`config.mk`:
```
export PLATFORM = asap7
export DESIGN_NAME = fetch_sequencer_flat
export DESIGN_NICKNAME = d
export VERILOG_FILES = /design/src/rtl/fetch_sequencer_if.sv /design/src/rtl/fetch_sequencer.sv /design/src/flat_wrapper.sv
export SDC_FILE = /design/constraint.sdc
export NUM_CORES = 1
export LEC_CHECK = 0
export ABC_AREA = 1
export BUFFER_PORTS_ARGS = -buffer_cell BUFx2_ASAP7_75t_R
export CORE_MARGIN = 1
export CORE_UTILIZATION = 45
export CORNER = TC
export DETAILED_ROUTE_END_ITERATION = 16
export GPL_TIMING_DRIVEN = 0
export PLACE_DENSITY = 0.75
export REMOVE_ABC_BUFFERS = 1
export SYNTH_ARGS = -nofsm -noshare
export SYNTH_HDL_FRONTEND = slang
export SYNTH_SLANG_ARGS = --single-unit
```
`constraint.sdc`:
```
# times in ps, capacitances in fF
create_clock -name clk -period 710 [get_ports clk]
set_clock_uncertainty 10 [all_clocks]
set_input_delay 106.5 -clock clk [delete_from_list [all_inputs] [get_ports clk]]
set_output_delay 106.5 -clock clk [all_outputs]
set_load 0.5 [all_outputs]
```
`src/rtl/fetch_sequencer_if.sv`:
```
// rtl/fetch_sequencer_if.sv - fetch-stage bus: hazard/branch inputs, imem port, IF/ID register outputs
interface fetch_sequencer_if;
  logic        pc_write;
  logic        branch_taken;
  logic [31:0] branch_target;
  logic [31:0] instruction;
  logic [31:0] pc;
  logic [31:0] if_id_pc;
  logic [31:0] if_id_instr;
  logic        if_id_valid;

  // fetch_sequencer side
  modport master (
    input  pc_write, branch_taken, branch_target, instruction,
    output pc, if_id_pc, if_id_instr, if_id_valid
  );

  // pipeline / memory side
  modport slave (
    output pc_write, branch_taken, branch_target, instruction,
    input  pc, if_id_pc, if_id_instr, if_id_valid
  );
endinterface

```
`src/rtl/fetch_sequencer.sv`:
```
// rtl/fetch_sequencer.sv - fetch-stage PC/IF-ID controller with EXIT drain; optional FETCH_PERF_CNT_EN counters
module fetch_sequencer #(
  parameter logic [31:0] RESET_PC     = 32'h0000_0000,
  parameter logic [31:0] EXIT_INSN    = 32'hFFFF_FFFF,
  parameter logic [31:0] NOP_INSN     = 32'h0000_0013,
  parameter int unsigned DRAIN_CYCLES = 4
) (
  input  logic                      clk,
  input  logic                      reset,
  fetch_sequencer_if.master         bus,
  output logic                      halted,
  output logic [31:0]               fetch_count,
  output logic [31:0]               stall_count
);

  localparam logic [3:0] DRAIN_LOAD = 4'(DRAIN_CYCLES - 1);

  typedef enum logic [1:0] {RUN, DRAIN, HALT} state_t;

  state_t      state_q, state_n;
  logic [31:0] pc_q, pc_n;
  logic [31:0] id_pc_q, id_pc_n;
  logic [31:0] id_instr_q, id_instr_n;
  logic        id_valid_q, id_valid_n;
  logic        halted_q, halted_n;
  logic [3:0]  drain_q, drain_n;
  logic        fetch_evt;
  logic        stall_evt;

  // State and pipeline register; reset clears everything asynchronously
  always_ff @(posedge clk or posedge reset) begin
    if (reset) begin
      state_q    <= RUN;
      pc_q       <= RESET_PC;
      id_pc_q    <= 32'h0;
      id_instr_q <= NOP_INSN;
      id_valid_q <= 1'b0;
      halted_q   <= 1'b0;
      drain_q    <= 4'h0;
    end else begin
      state_q    <= state_n;
      pc_q       <= pc_n;
      id_pc_q    <= id_pc_n;
      id_instr_q <= id_instr_n;
      id_valid_q <= id_valid_n;
      halted_q   <= halted_n;
      drain_q    <= drain_n;
    end
  end

  // Next-PC / IF-ID selection: branch beats stall beats EXIT beats sequential fetch
  always_comb begin
    state_n    = state_q;
    pc_n       = pc_q;
    id_pc_n    = id_pc_q;
    id_instr_n = id_instr_q;
    id_valid_n = id_valid_q;
    halted_n   = halted_q;
    drain_n    = drain_q;
    fetch_evt  = 1'b0;
    stall_evt  = 1'b0;
    unique case (state_q)
      RUN: begin
        if (bus.branch_taken) begin
          pc_n       = bus.branch_target;
          id_instr_n = NOP_INSN;
          id_valid_n = 1'b0;
        end else if (!bus.pc_write) begin
          stall_evt = 1'b1;
        end else if (bus.instruction == EXIT_INSN) begin
          // EXIT is held at pc and never enters IF/ID
          id_instr_n = NOP_INSN;
          id_valid_n = 1'b0;
          drain_n    = DRAIN_LOAD;
          state_n    = DRAIN;
        end else begin
          id_pc_n    = pc_q;
          id_instr_n = bus.instruction;
          id_valid_n = 1'b1;
          pc_n       = pc_q + 32'd4;
          fetch_evt  = 1'b1;
        end
      end
      DRAIN: begin
        id_instr_n = NOP_INSN;
        id_valid_n = 1'b0;
        if (bus.branch_taken) begin
          // an older branch resolved taken: the EXIT was on the wrong path
          pc_n    = bus.branch_target;
          drain_n = 4'h0;
          state_n = RUN;
        end else if (drain_q == 4'h0) begin
          halted_n = 1'b1;
          state_n  = HALT;
        end else begin
          drain_n = drain_q - 4'h1;
        end
      end
      HALT: begin
        halted_n   = 1'b1;
        id_instr_n = NOP_INSN;
        id_valid_n = 1'b0;
      end
      default: begin
        state_n = RUN;
      end
    endcase
  end

  assign bus.pc          = pc_q;
  assign bus.if_id_pc    = id_pc_q;
  assign bus.if_id_instr = id_instr_q;
  assign bus.if_id_valid = id_valid_q;
  assign halted          = halted_q;

`ifdef FETCH_PERF_CNT_EN
  logic [31:0] fetch_cnt_q;
  logic [31:0] stall_cnt_q;

  // Saturating performance counters for delivered instructions and stall cycles
  always_ff @(posedge clk or posedge reset) begin
    if (reset) begin
      fetch_cnt_q <= 32'h0;
      stall_cnt_q <= 32'h0;
    end else begin
      if (fetch_evt && fetch_cnt_q != 32'hFFFF_FFFF) fetch_cnt_q <= fetch_cnt_q + 32'd1;
      if (stall_evt && stall_cnt_q != 32'hFFFF_FFFF) stall_cnt_q <= stall_cnt_q + 32'd1;
    end
  end

  assign fetch_count = fetch_cnt_q;
  assign stall_count = stall_cnt_q;
`else
  logic unused_evt;
  assign unused_evt  = fetch_evt ^ stall_evt;
  assign fetch_count = 32'h0;
  assign stall_count = 32'h0;
`endif

endmodule

```
`src/flat_wrapper.sv`:
```
// flat-port wrapper written by rule: the top's interface ports become plain ports
module fetch_sequencer_flat 
#(
  parameter logic [31:0] RESET_PC     = 32'h0000_0000,
  parameter logic [31:0] EXIT_INSN    = 32'hFFFF_FFFF,
  parameter logic [31:0] NOP_INSN     = 32'h0000_0013,
  parameter int unsigned DRAIN_CYCLES = 4
)
  (clk, reset, halted, fetch_count, stall_count, bus_pc_write, bus_branch_taken, bus_branch_target, bus_instruction, bus_pc, bus_if_id_pc, bus_if_id_instr, bus_if_id_valid);
  fetch_sequencer_if bus_i ();
  input  logic clk;
  input  logic reset;
  output logic halted;
  output logic [31:0] fetch_count;
  output logic [31:0] stall_count;
  input wire logic [$bits(bus_i.pc_write)-1:0] bus_pc_write;
  input wire logic [$bits(bus_i.branch_taken)-1:0] bus_branch_taken;
  input wire logic [$bits(bus_i.branch_target)-1:0] bus_branch_target;
  input wire logic [$bits(bus_i.instruction)-1:0] bus_instruction;
  output wire logic [$bits(bus_i.pc)-1:0] bus_pc;
  output wire logic [$bits(bus_i.if_id_pc)-1:0] bus_if_id_pc;
  output wire logic [$bits(bus_i.if_id_instr)-1:0] bus_if_id_instr;
  output wire logic [$bits(bus_i.if_id_valid)-1:0] bus_if_id_valid;
  assign bus_i.pc_write = bus_pc_write;
  assign bus_i.branch_taken = bus_branch_taken;
  assign bus_i.branch_target = bus_branch_target;
  assign bus_i.instruction = bus_instruction;
  assign bus_pc = bus_i.pc;
  assign bus_if_id_pc = bus_i.if_id_pc;
  assign bus_if_id_instr = bus_i.if_id_instr;
  assign bus_if_id_valid = bus_i.if_id_valid;
  fetch_sequencer #(.RESET_PC(RESET_PC), .EXIT_INSN(EXIT_INSN), .NOP_INSN(NOP_INSN), .DRAIN_CYCLES(DRAIN_CYCLES)) u_core (.clk(clk), .reset(reset), .bus(bus_i), .halted(halted), .fetch_count(fetch_count), .stall_count(stall_count));
endmodule
```
==> results.toml, run 1 <==
[run_status]
status = "complete, no violations"

[place]
placed_area_um2 = 110
dp_cells = 1074
dpl.hpwl_mm = 1.50
port_buffers = 165
place.gp.congestion = 0.543

[timing]
maxSlewViolCount = 0
finalCriticalPeriod_ps = 542
final.setup.tns_ps = 0
finalCritPeriodShare_pct = 76.3
finalHoldViolations = 0
finalSetupViolCount = 0
worst-slew-pin-transition_ps = 262
fmax_mhz = 1850
rsz0062_at_grt = "no"
max_slew_margin_pct = 18.2

[run]
drv_cap = 0

[die]
die-height_um = 16.5
dieArea_um2 = 271
io_pins = 230
floorplan.rows = 53
die_x_um = 16.5
core-area_um2 = 206
start_util_pct = 45.7

[cts]
cts_hold_buf = 0
clock_latency_ps = 69
cts_max_path_buffers = 2
post_cts_resized = 0
clk_transition_reported_paths_ps = 35
postCtsSetupRepairBufs = 0
cts_buffers = 9
htreeDepth = 3
cts-root-buf = "BUFx4"
clock-sinks = 104
cts_tree = "done"

[layout]
fin_cells = 1090
syn_to_final_growth_pct = 18.9
fin_nets = 1047
n_fill_cell = 1145
utilization_pct = 54.3
drive_gt1_share_pct = 23.7
diodes = 0
design_area_um2 = 112

[pwr]
p_leak_nw = 86.5
power_density_nw_per_um2 = 2150
ir_drop_uv = 881
finalPower_uw = 241

[grt]
grt_max_degree = 69
grt_pass1_wl_mm = 3.07
track_usage_pct = 8.83
overflow = 0
grt_pass1_vias = 6473

[drt]
m2_length_um = 663
drcViolationCount = 0
wl_m3_um = 914
wl_per_cell_um = 1.82
via_count = 6723
wl_mm = 1.99
drt_pass1_iterations = 4
via_per_inst = 6.17
drtIter0Drc = 150
drtAntennaViolNets = 0
wl_m4_um = 248

[worst_setup_path]
crit_fanout = 40
path_buf_inv = 1
slowest_stage = "NAND2x2"
required_ps = 760
path_delay_family = "simple AND/OR/NAND/NOR gates"
rr_startpoint = "u_core.state_q[1]"
end_kind = "register"
worstPathArrival_ps = 592
worstSetupPathType = "reg2reg"
crit_start = "u_core.state_q[1]"
path_cells = "AND2x2 -> AO21x1 -> NAND2x2 -> INVx1 -> NAND2x1 -> OAI21x1"
startpoint_type = "register"
critPathMaxStageDelay_ps = 162

[synthesis]
synth_top_area_share_pct = 41.8
synth_area_um2 = 94.3
yosys.area.top_type = "DFFASRHQNx1"
synth_flop_cell = "DFFASRHQNx1"
ys_warn_count = 1
yosysMostFrequentCell = "INVx1"
synth-seq-area-share_pct = 41.8
ys_types = 30
synth.top_cells.by_count = "INVx1 (121), DFFASRHQNx1 (104), BUFx2 (84)"
synthArstFlopShare_pct = 100
syn_area_per_cell_um2 = 0.129
ys_ff_latch = 104
yosys-top-cells-area = "DFFASRHQNx1 (42%), NAND2x1 (7.7%), NOR2x1 (7.4%), BUFx2 (6.5%), INVx1 (5.6%)"
synthCells = 730

[min_path]
min-delay-start = "bus_branch_target[0]"
hp-class = "in2reg"
## layer usage
metal,up-vias,GRT usage (%),part of all wire (%)
M1,2574,-,-
M2,3527,18.3,33
M3,458,17.1,46
M4,162,3.97,12
M5,2,4.27,8.1
M6,0,0,0
M7,-,0,0
## cells by family (layout without fill, tap and decap cells)
family	after synthesis	after routing	synth area share [%]
AOI/OAI and AO/OA	165	165	18.5
xor gates and xnor gates	12	12	2.04
buffers and inverters	218	306	13.5
DFF	104	104	41.8
other	2	168	0.0928
and+or+nand+nor	229	229	24.0
## layout by cell type (no fill, tap or decap), types with 2 or more instances in the layout
master,netlist,routed
INVx3,0,2
OR2x2,5,5
NAND3x1,24,24
TIELOx1,1,64
AO32x1,30,30
OAI21x1,38,38
INVx1,121,120
NOR2x1,80,80
BUFx2,84,165
AO22x1,2,2
AOI22x1,3,3
INVx6,0,2
AO21x1,60,60
OA21x2,9,9
BUFx4,0,9
NAND2x1,83,83
AOI21x1,23,23
NAND2x2,2,2
INVx2,2,2
TIEHIx1,1,104
OR3x1,4,4
XOR2x2,11,11
AND2x2,13,13
NOR2x2,3,3
BUFx16f,0,2
NAND3x2,2,2
DFFASRHQNx1,104,104
AND3x1,11,11
## power breakdown
part	switching, mW	leakage (nW)	internal, mW
Combinational	0.0175	66.7	0.00979
Sequential	0	17.7	0.117
Clock	0.0675	2.04	0.0299
Total	0.0850	86.5	0.156
## final cells by class
| type | count | area (µm²) | share of cell area, % |
|---|---|---|---|
| sequential | 104 | 39.4 | 35.2 |
| tap | 106 | 3.09 | 2.76 |
| clock buffer | 9 | 0.919 | 0.820 |
| multi-input combinational | 406 | 42.0 | 37.5 |
| tie | 168 | 7.35 | 6.56 |
| inverter | 123 | 5.44 | 4.85 |
| timing repair buffer | 167 | 12.7 | 11.3 |
| clock inverter | 7 | 1.14 | 1.01 |
## worst register-to-register path, stage by stage, from the launching register on
cell and delay (ps):
DFFASRHQNx1 86, AND2x2 42, AO21x1 102, NAND2x2 170, INVx1 76, NAND2x1 32, OAI21x1 15
## metrics by stage
stage                     worst slack, ps  hold WS [ps]
after global placement               54.5          47.9
after CTS                             169          39.9
after floorplan                       194          46.4
final                                 168          41.9
after global routing                  151          37.6
after detailed placement              117          48.1
## flip-flops by register name, indices dropped and copies added (netlist names)
| signal | count |
|---|---|
| u_core.bus.if_id_instr | 32 |
| u_core.bus.if_id_pc | 32 |
| u_core.bus.if_id_valid | 1 |
| u_core.bus.pc | 32 |
| u_core.drain_q | 4 |
| u_core.halted | 1 |
| u_core.state_q | 2 |
## final timing paths
kind	endpoint	slack (ps)	cells past startpoint
worst min-delay path	u_core.bus.pc[0]	42	2
worst min register to register	u_core.bus.if_id_instr[4]	47	1
worst max-delay path	u_core.bus.pc[2]	168	6
min in group asynchronous	u_core.bus.if_id_pc[8]	47	2
max in group asynchronous	u_core.bus.if_id_instr[4]	533	3
worst max register to register	u_core.bus.pc[2]	168	6
Note: power is estimated with default switching activity, not from simulation.
==> run 2: changes to the inputs <==
PLACE_DENSITY = 0.78   (was 0.75)
clock period = 475 ps   (was 710 ps; I/O delays follow)
==> run 2 against run 1 <==
Cell count up 0.18%; combinational power up 51%; hold slack worse by 35 ps; via count up 0.52%; clock power up 49%; worst setup slack worse by 140 ps; die area unchanged; global-route usage up 0.12 points; register-to-register slack worse by 140 ps; critical path depth unchanged; critical path type is now in2reg.
==> results.toml, run 2 (same netlist as run 1, synthesis figures left out) <==
[die]
dieArea_um2 = 271
die-height_um = 16.5
start_util_pct = 45.7
core-area_um2 = 206
io_pins = 230
die_x_um = 16.5
floorplan.rows = 53

[pwr]
ir_drop_uv = 1380
p_switching_uw = 127
seqPwrFrac_pct = 48.3
p_int_uw = 234
finalPower_uw = 361
power_density_nw_per_um2 = 3220
pwr-share-clk_pct = 40.3
p_leak_nw = 87.1
combinationalPowerShare_pct = 11.4
swShare_pct = 35.2

[grt]
track_usage_pct = 8.95
grt_util_m4_pct = 4.03
overflow = 0
top_usage_layer = "M2"
grt_pass1_wl_mm = 3.11
grt_pass1_vias = 6447
grt_util_m2_pct = 19.7
m3_usage_pct = 16.7
grt_max_degree = 69

[worst_setup_path]
worstPathArrival_ps = 501
ff2ff_path_depth = 5
required_ps = 526
crit_fanout = 68
worstSetupPathType = "in2reg"
startpoint_type = "input pin"
end_kind = "register"

[timing]
finalHoldViolations = 0
worst-slew-pin-transition_ps = 282
rsz0062_at_grt = "no"
fmax_mhz = 2220
final.setup.tns_ps = 0
finalCritPeriodShare_pct = 94.8
maxSlewViolCount = 0
finalCriticalPeriod_ps = 450
max_slew_margin_pct = 11.9
timing.hold.ws_ps = 7.04
finalSetupViolCount = 0
fin_ws_ps = 24.5

[layout]
n_fill_cell = 1165
drive_gt1_share_pct = 23.7
final_cell_mix = "BUFx2 (165), INVx1 (120), DFFASRHQNx1 (104), TIEHIx1 (104), NAND2x1 (84)"
fin_nets = 1049
utilization_pct = 54.3
diodes = 0
syn_to_final_growth_pct = 18.9
layout_commonest_cell = "BUFx2"

[min_path]
holdPathStages = 3
hp-class = "in2reg"

[drt]
drt_pass1_iterations = 4
via_count = 6758
via_per_inst = 6.19
wl_mm = 2.00
drtAntennaViolNets = 0
wl_per_cell_um = 1.83
drtIter0Drc = 103
drcViolationCount = 0

[cts]
cts-root-buf = "BUFx4"
cts_max_path_buffers = 2
cts_hold_buf = 0
clock-sinks = 104
clock_latency_ps = 69
htreeDepth = 3
cts_tree = "done"
clk_transition_reported_paths_ps = 35
cts_buffers = 9
postCtsSetupRepairBufs = 0

[place]
place.gp.congestion = 0.573
dpl.hpwl_mm = 1.48
port_buffers = 165
place_ws_ps = -85.2

[run]
drv_cap = 0

[run_status]
status = "complete, no violations"
-- run 2: changes by cell type in the layout (fill, tap and decap cells not counted), sizes merged --
cell and change:
NAND2 +2, CKINVDC -2, INV +2
-- run 2: layout make-up --
type / instances / area, µm² / share of cell area (%)
multi-input cells: 408 / 42.3 / 37.7
flip-flops and latches: 104 / 39.4 / 35.2
repair buffers: 167 / 12.8 / 11.4
tie cells: 168 / 7.35 / 6.56
inverters: 123 / 5.44 / 4.85
well taps: 106 / 3.09 / 2.76
clock buffers: 9 / 0.919 / 0.820
clock inverters: 7 / 0.773 / 0.690
-- run 2: per-stage QoR --
stage               cell area [µm²]  instances
detailed placement              110       1074
finish                          112       1092
floorplan                      94.2        801
CTS                             112       1092
global placement                109       1072
global route                    112       1092
-- run 2: worst paths after layout --
| kind | slack, ps | from | endpoint |
|---|---|---|---|
| max | 25 | bus_branch_taken | u_core.bus.if_id_pc[3] |
| min | 7 | bus_instruction[4] | u_core.bus.if_id_instr[4] |
| max reg2reg | 25 | u_core.state_q[1] | u_core.bus.pc[8] |
| min reg2reg | 48 | u_core.bus.if_id_instr[4] | u_core.bus.if_id_instr[4] |
| max in group asynchronous | 318 | reset | u_core.state_q[1] |
| min in group asynchronous | 7 | reset | u_core.bus.if_id_pc[7] |
-- run 2: critical path, stage by stage --
cell    delay (ps)
BUFx2           20
INVx1           82
AND3x1         127
AND2x4          77
NOR2x1          30
AO21x1          29
-- run 2: per-layer routing --
layer	routed length (µm)	part of all wire, %	vias to the layer above
M1	-	-	2579
M2	707	35	3546
M3	910	46	476
M4	233	12	157
M5	147	7.4	0
M6	0	0	0
M7	0	0	-
-- run 2: power groups by stage --
stage / Sequential [mW] / Combinational (mW) / Clock, mW
2_1_floorplan: 0.182 / 0.0242 / 0
3_3_place_gp: 0.182 / 0.0383 / 0
3_5_place_dp: 0.181 / 0.0406 / 0
4_1_cts: 0.174 / 0.0406 / 0.147
5_1_grt: 0.174 / 0.0440 / 0.154
6_report: 0.174 / 0.0412 / 0.145
-- run 2: repair_timing --
action / CTS / global route
gates resized for setup: 1 / 0
endpoints found under the hold margin: 0 / 0
endpoints found under the setup margin: 30 / 0
==> run 3: changes to the inputs <==
BUFFER_PORTS_ARGS = unset   (was -buffer_cell BUFx2_ASAP7_75t_R)
DONT_BUFFER_PORTS = 1   (was unset)
PLACE_DENSITY = 0.67   (was 0.78)
==> run 3 against run 2 <==
Cell count down 12%; design area down 7.7%; largest power group unchanged; die area unchanged; highest routed layer unchanged; sequential share of layout area up 2.9 points; sequential power about the same; combinational power down 15%; wire length down 0.45%.
==> results.toml, run 3 (same netlist as run 1, synthesis figures left out) <==
[run_status]
status = "complete, no violations"

[place]
place.gp.congestion = 0.558
port_buffers = 0
dp_cells = 910
dpl.hpwl_mm = 1.44
place_ws_ps = -61.6
placed_area_um2 = 98.3

[worst_setup_path]
rr_startpoint = "u_core.state_q[1]"
r2r_end = "u_core.bus.pc[23]"
end_kind = "register"
crit_fanout = 19
worstSetupPathType = "reg2reg"
r2r_slack_ps = 30
startpoint_type = "register"
ff2ff_path_depth = 5
required_ps = 514
worstPathArrival_ps = 484

[grt]
grt_max_degree = 69
track_usage_pct = 8.74
top_usage_layer = "M2"
m3_usage_pct = 16.0
grt_util_m4_pct = 4.40
grt_util_m2_pct = 19.2
overflow = 0
grt_pass1_vias = 5919
grt_pass1_wl_mm = 3.00

[die]
dieArea_um2 = 271
floorplan.rows = 53
io_pins = 230
die-height_um = 16.5
start_util_pct = 45.7
die_x_um = 16.5
core-area_um2 = 206

[layout]
n_fill_cell = 1150
final_cell_mix = "INVx1 (120), DFFASRHQNx1 (104), TIEHIx1 (104)"
drive_gt1_share_pct = 12.4
utilization_pct = 50.1
fin_cells = 964
fin_nets = 921
diodes = 0
layout_commonest_cell = "INVx1"
syn_to_final_growth_pct = 9.76
design_area_um2 = 103

[drt]
wl_mm = 1.99
drcViolationCount = 0
wl_m3_um = 867
drt_pass1_iterations = 4
wl_m4_um = 241
drtIter0Drc = 164
via_per_inst = 6.58
wl_per_cell_um = 2.06
drtAntennaViolNets = 0
m2_length_um = 710
via_count = 6342

[cts]
clock-sinks = 104
postCtsSetupRepairBufs = 0
cts_buffers = 9
cts_max_path_buffers = 2
clock_latency_ps = 69
cts_tree = "done"
clk_transition_reported_paths_ps = 34
htreeDepth = 3
cts-root-buf = "BUFx4"

[pwr]
swShare_pct = 34.8
finalPower_uw = 355
power_density_nw_per_um2 = 3430
pwr-share-clk_pct = 41.0
seqPwrFrac_pct = 49.1
ir_drop_uv = 1370
combinationalPowerShare_pct = 9.9
p_int_uw = 231
p_leak_nw = 71.9
p_switching_uw = 124

[min_path]
holdPathStages = 3
hp-class = "in2reg"
min-delay-start = "bus_instruction[0]"
whs_endpoint = "u_core.bus.if_id_instr[0]"

[timing]
fmax_mhz = 2250
fin_ws_ps = 30.3
finalHoldViolations = 0
worst-slew-pin-transition_ps = 273
max_slew_margin_pct = 14.8
finalCritPeriodShare_pct = 93.6
maxSlewViolCount = 0
finalCriticalPeriod_ps = 445
timing.hold.ws_ps = 4.35
finalSetupViolCount = 0
rsz0062_at_grt = "no"
final.setup.tns_ps = 0

[run]
drv_cap = 0
run 3: cell types whose count changed in the layout (fill, tap and decap cells not counted), sizes merged:
cell     delta
BUF       -128
INV         -3
CKINVDC     +3
run 3: layer usage:
metal  part of all wire, %  vias to the layer above
M7                       0                        -
M6                       0                        0
M5                     8.5                        0
M4                      12                      158
M3                      44                      459
M2                      36                     3402
M1                       -                     2323
run 3: final cells by class:
class	count	area, µm²	share of cell area [%]
inverter	123	5.44	5.26
timing repair buffer	39	3.59	3.47
clock buffer	9	0.919	0.888
sequential	104	39.4	38.1
multi-input combinational	408	42.3	40.8
clock inverter	7	1.40	1.35
tie	168	7.35	7.10
tap	106	3.09	2.99
run 3: power by group through the flow:
stage               registers (mW)  clock network, mW  logic (mW)
floorplan                    0.182                  0      0.0242
global placement             0.182                  0      0.0266
detailed placement           0.181                  0      0.0293
CTS                          0.174              0.147      0.0346
global route                 0.174              0.154      0.0378
finish                       0.174              0.146      0.0352
run 3: worst max-delay path by stage:
stage | start | end | cells after the start
after floorplan | reset | u_core.bus.if_id_instr[0] | 1
after global placement | reset | u_core.bus.if_id_instr[0] | 1
after detailed placement | u_core.state_q[1] | u_core.bus.pc[2] | 6
after CTS | u_core.state_q[1] | u_core.bus.pc[6] | 6
after global routing | u_core.state_q[1] | u_core.bus.pc[2] | 6
final | u_core.state_q[1] | u_core.bus.pc[23] | 5
run 3: what timing repair did:
item | 4_1_cts | 5_1_grt
resized for setup | 1 | 0
endpoints found under the setup margin | 30 | 0
hold endpoints to repair | 52 | 0
hold buffers | 36 | 0
run 3: critical path, cell delays in order (launching register included):
cell	delay [ps]
DFFASRHQNx1	87
AND2x2	42
AO21x1	113
NAND2x1	128
NAND2x1	27
OAI21x1	13
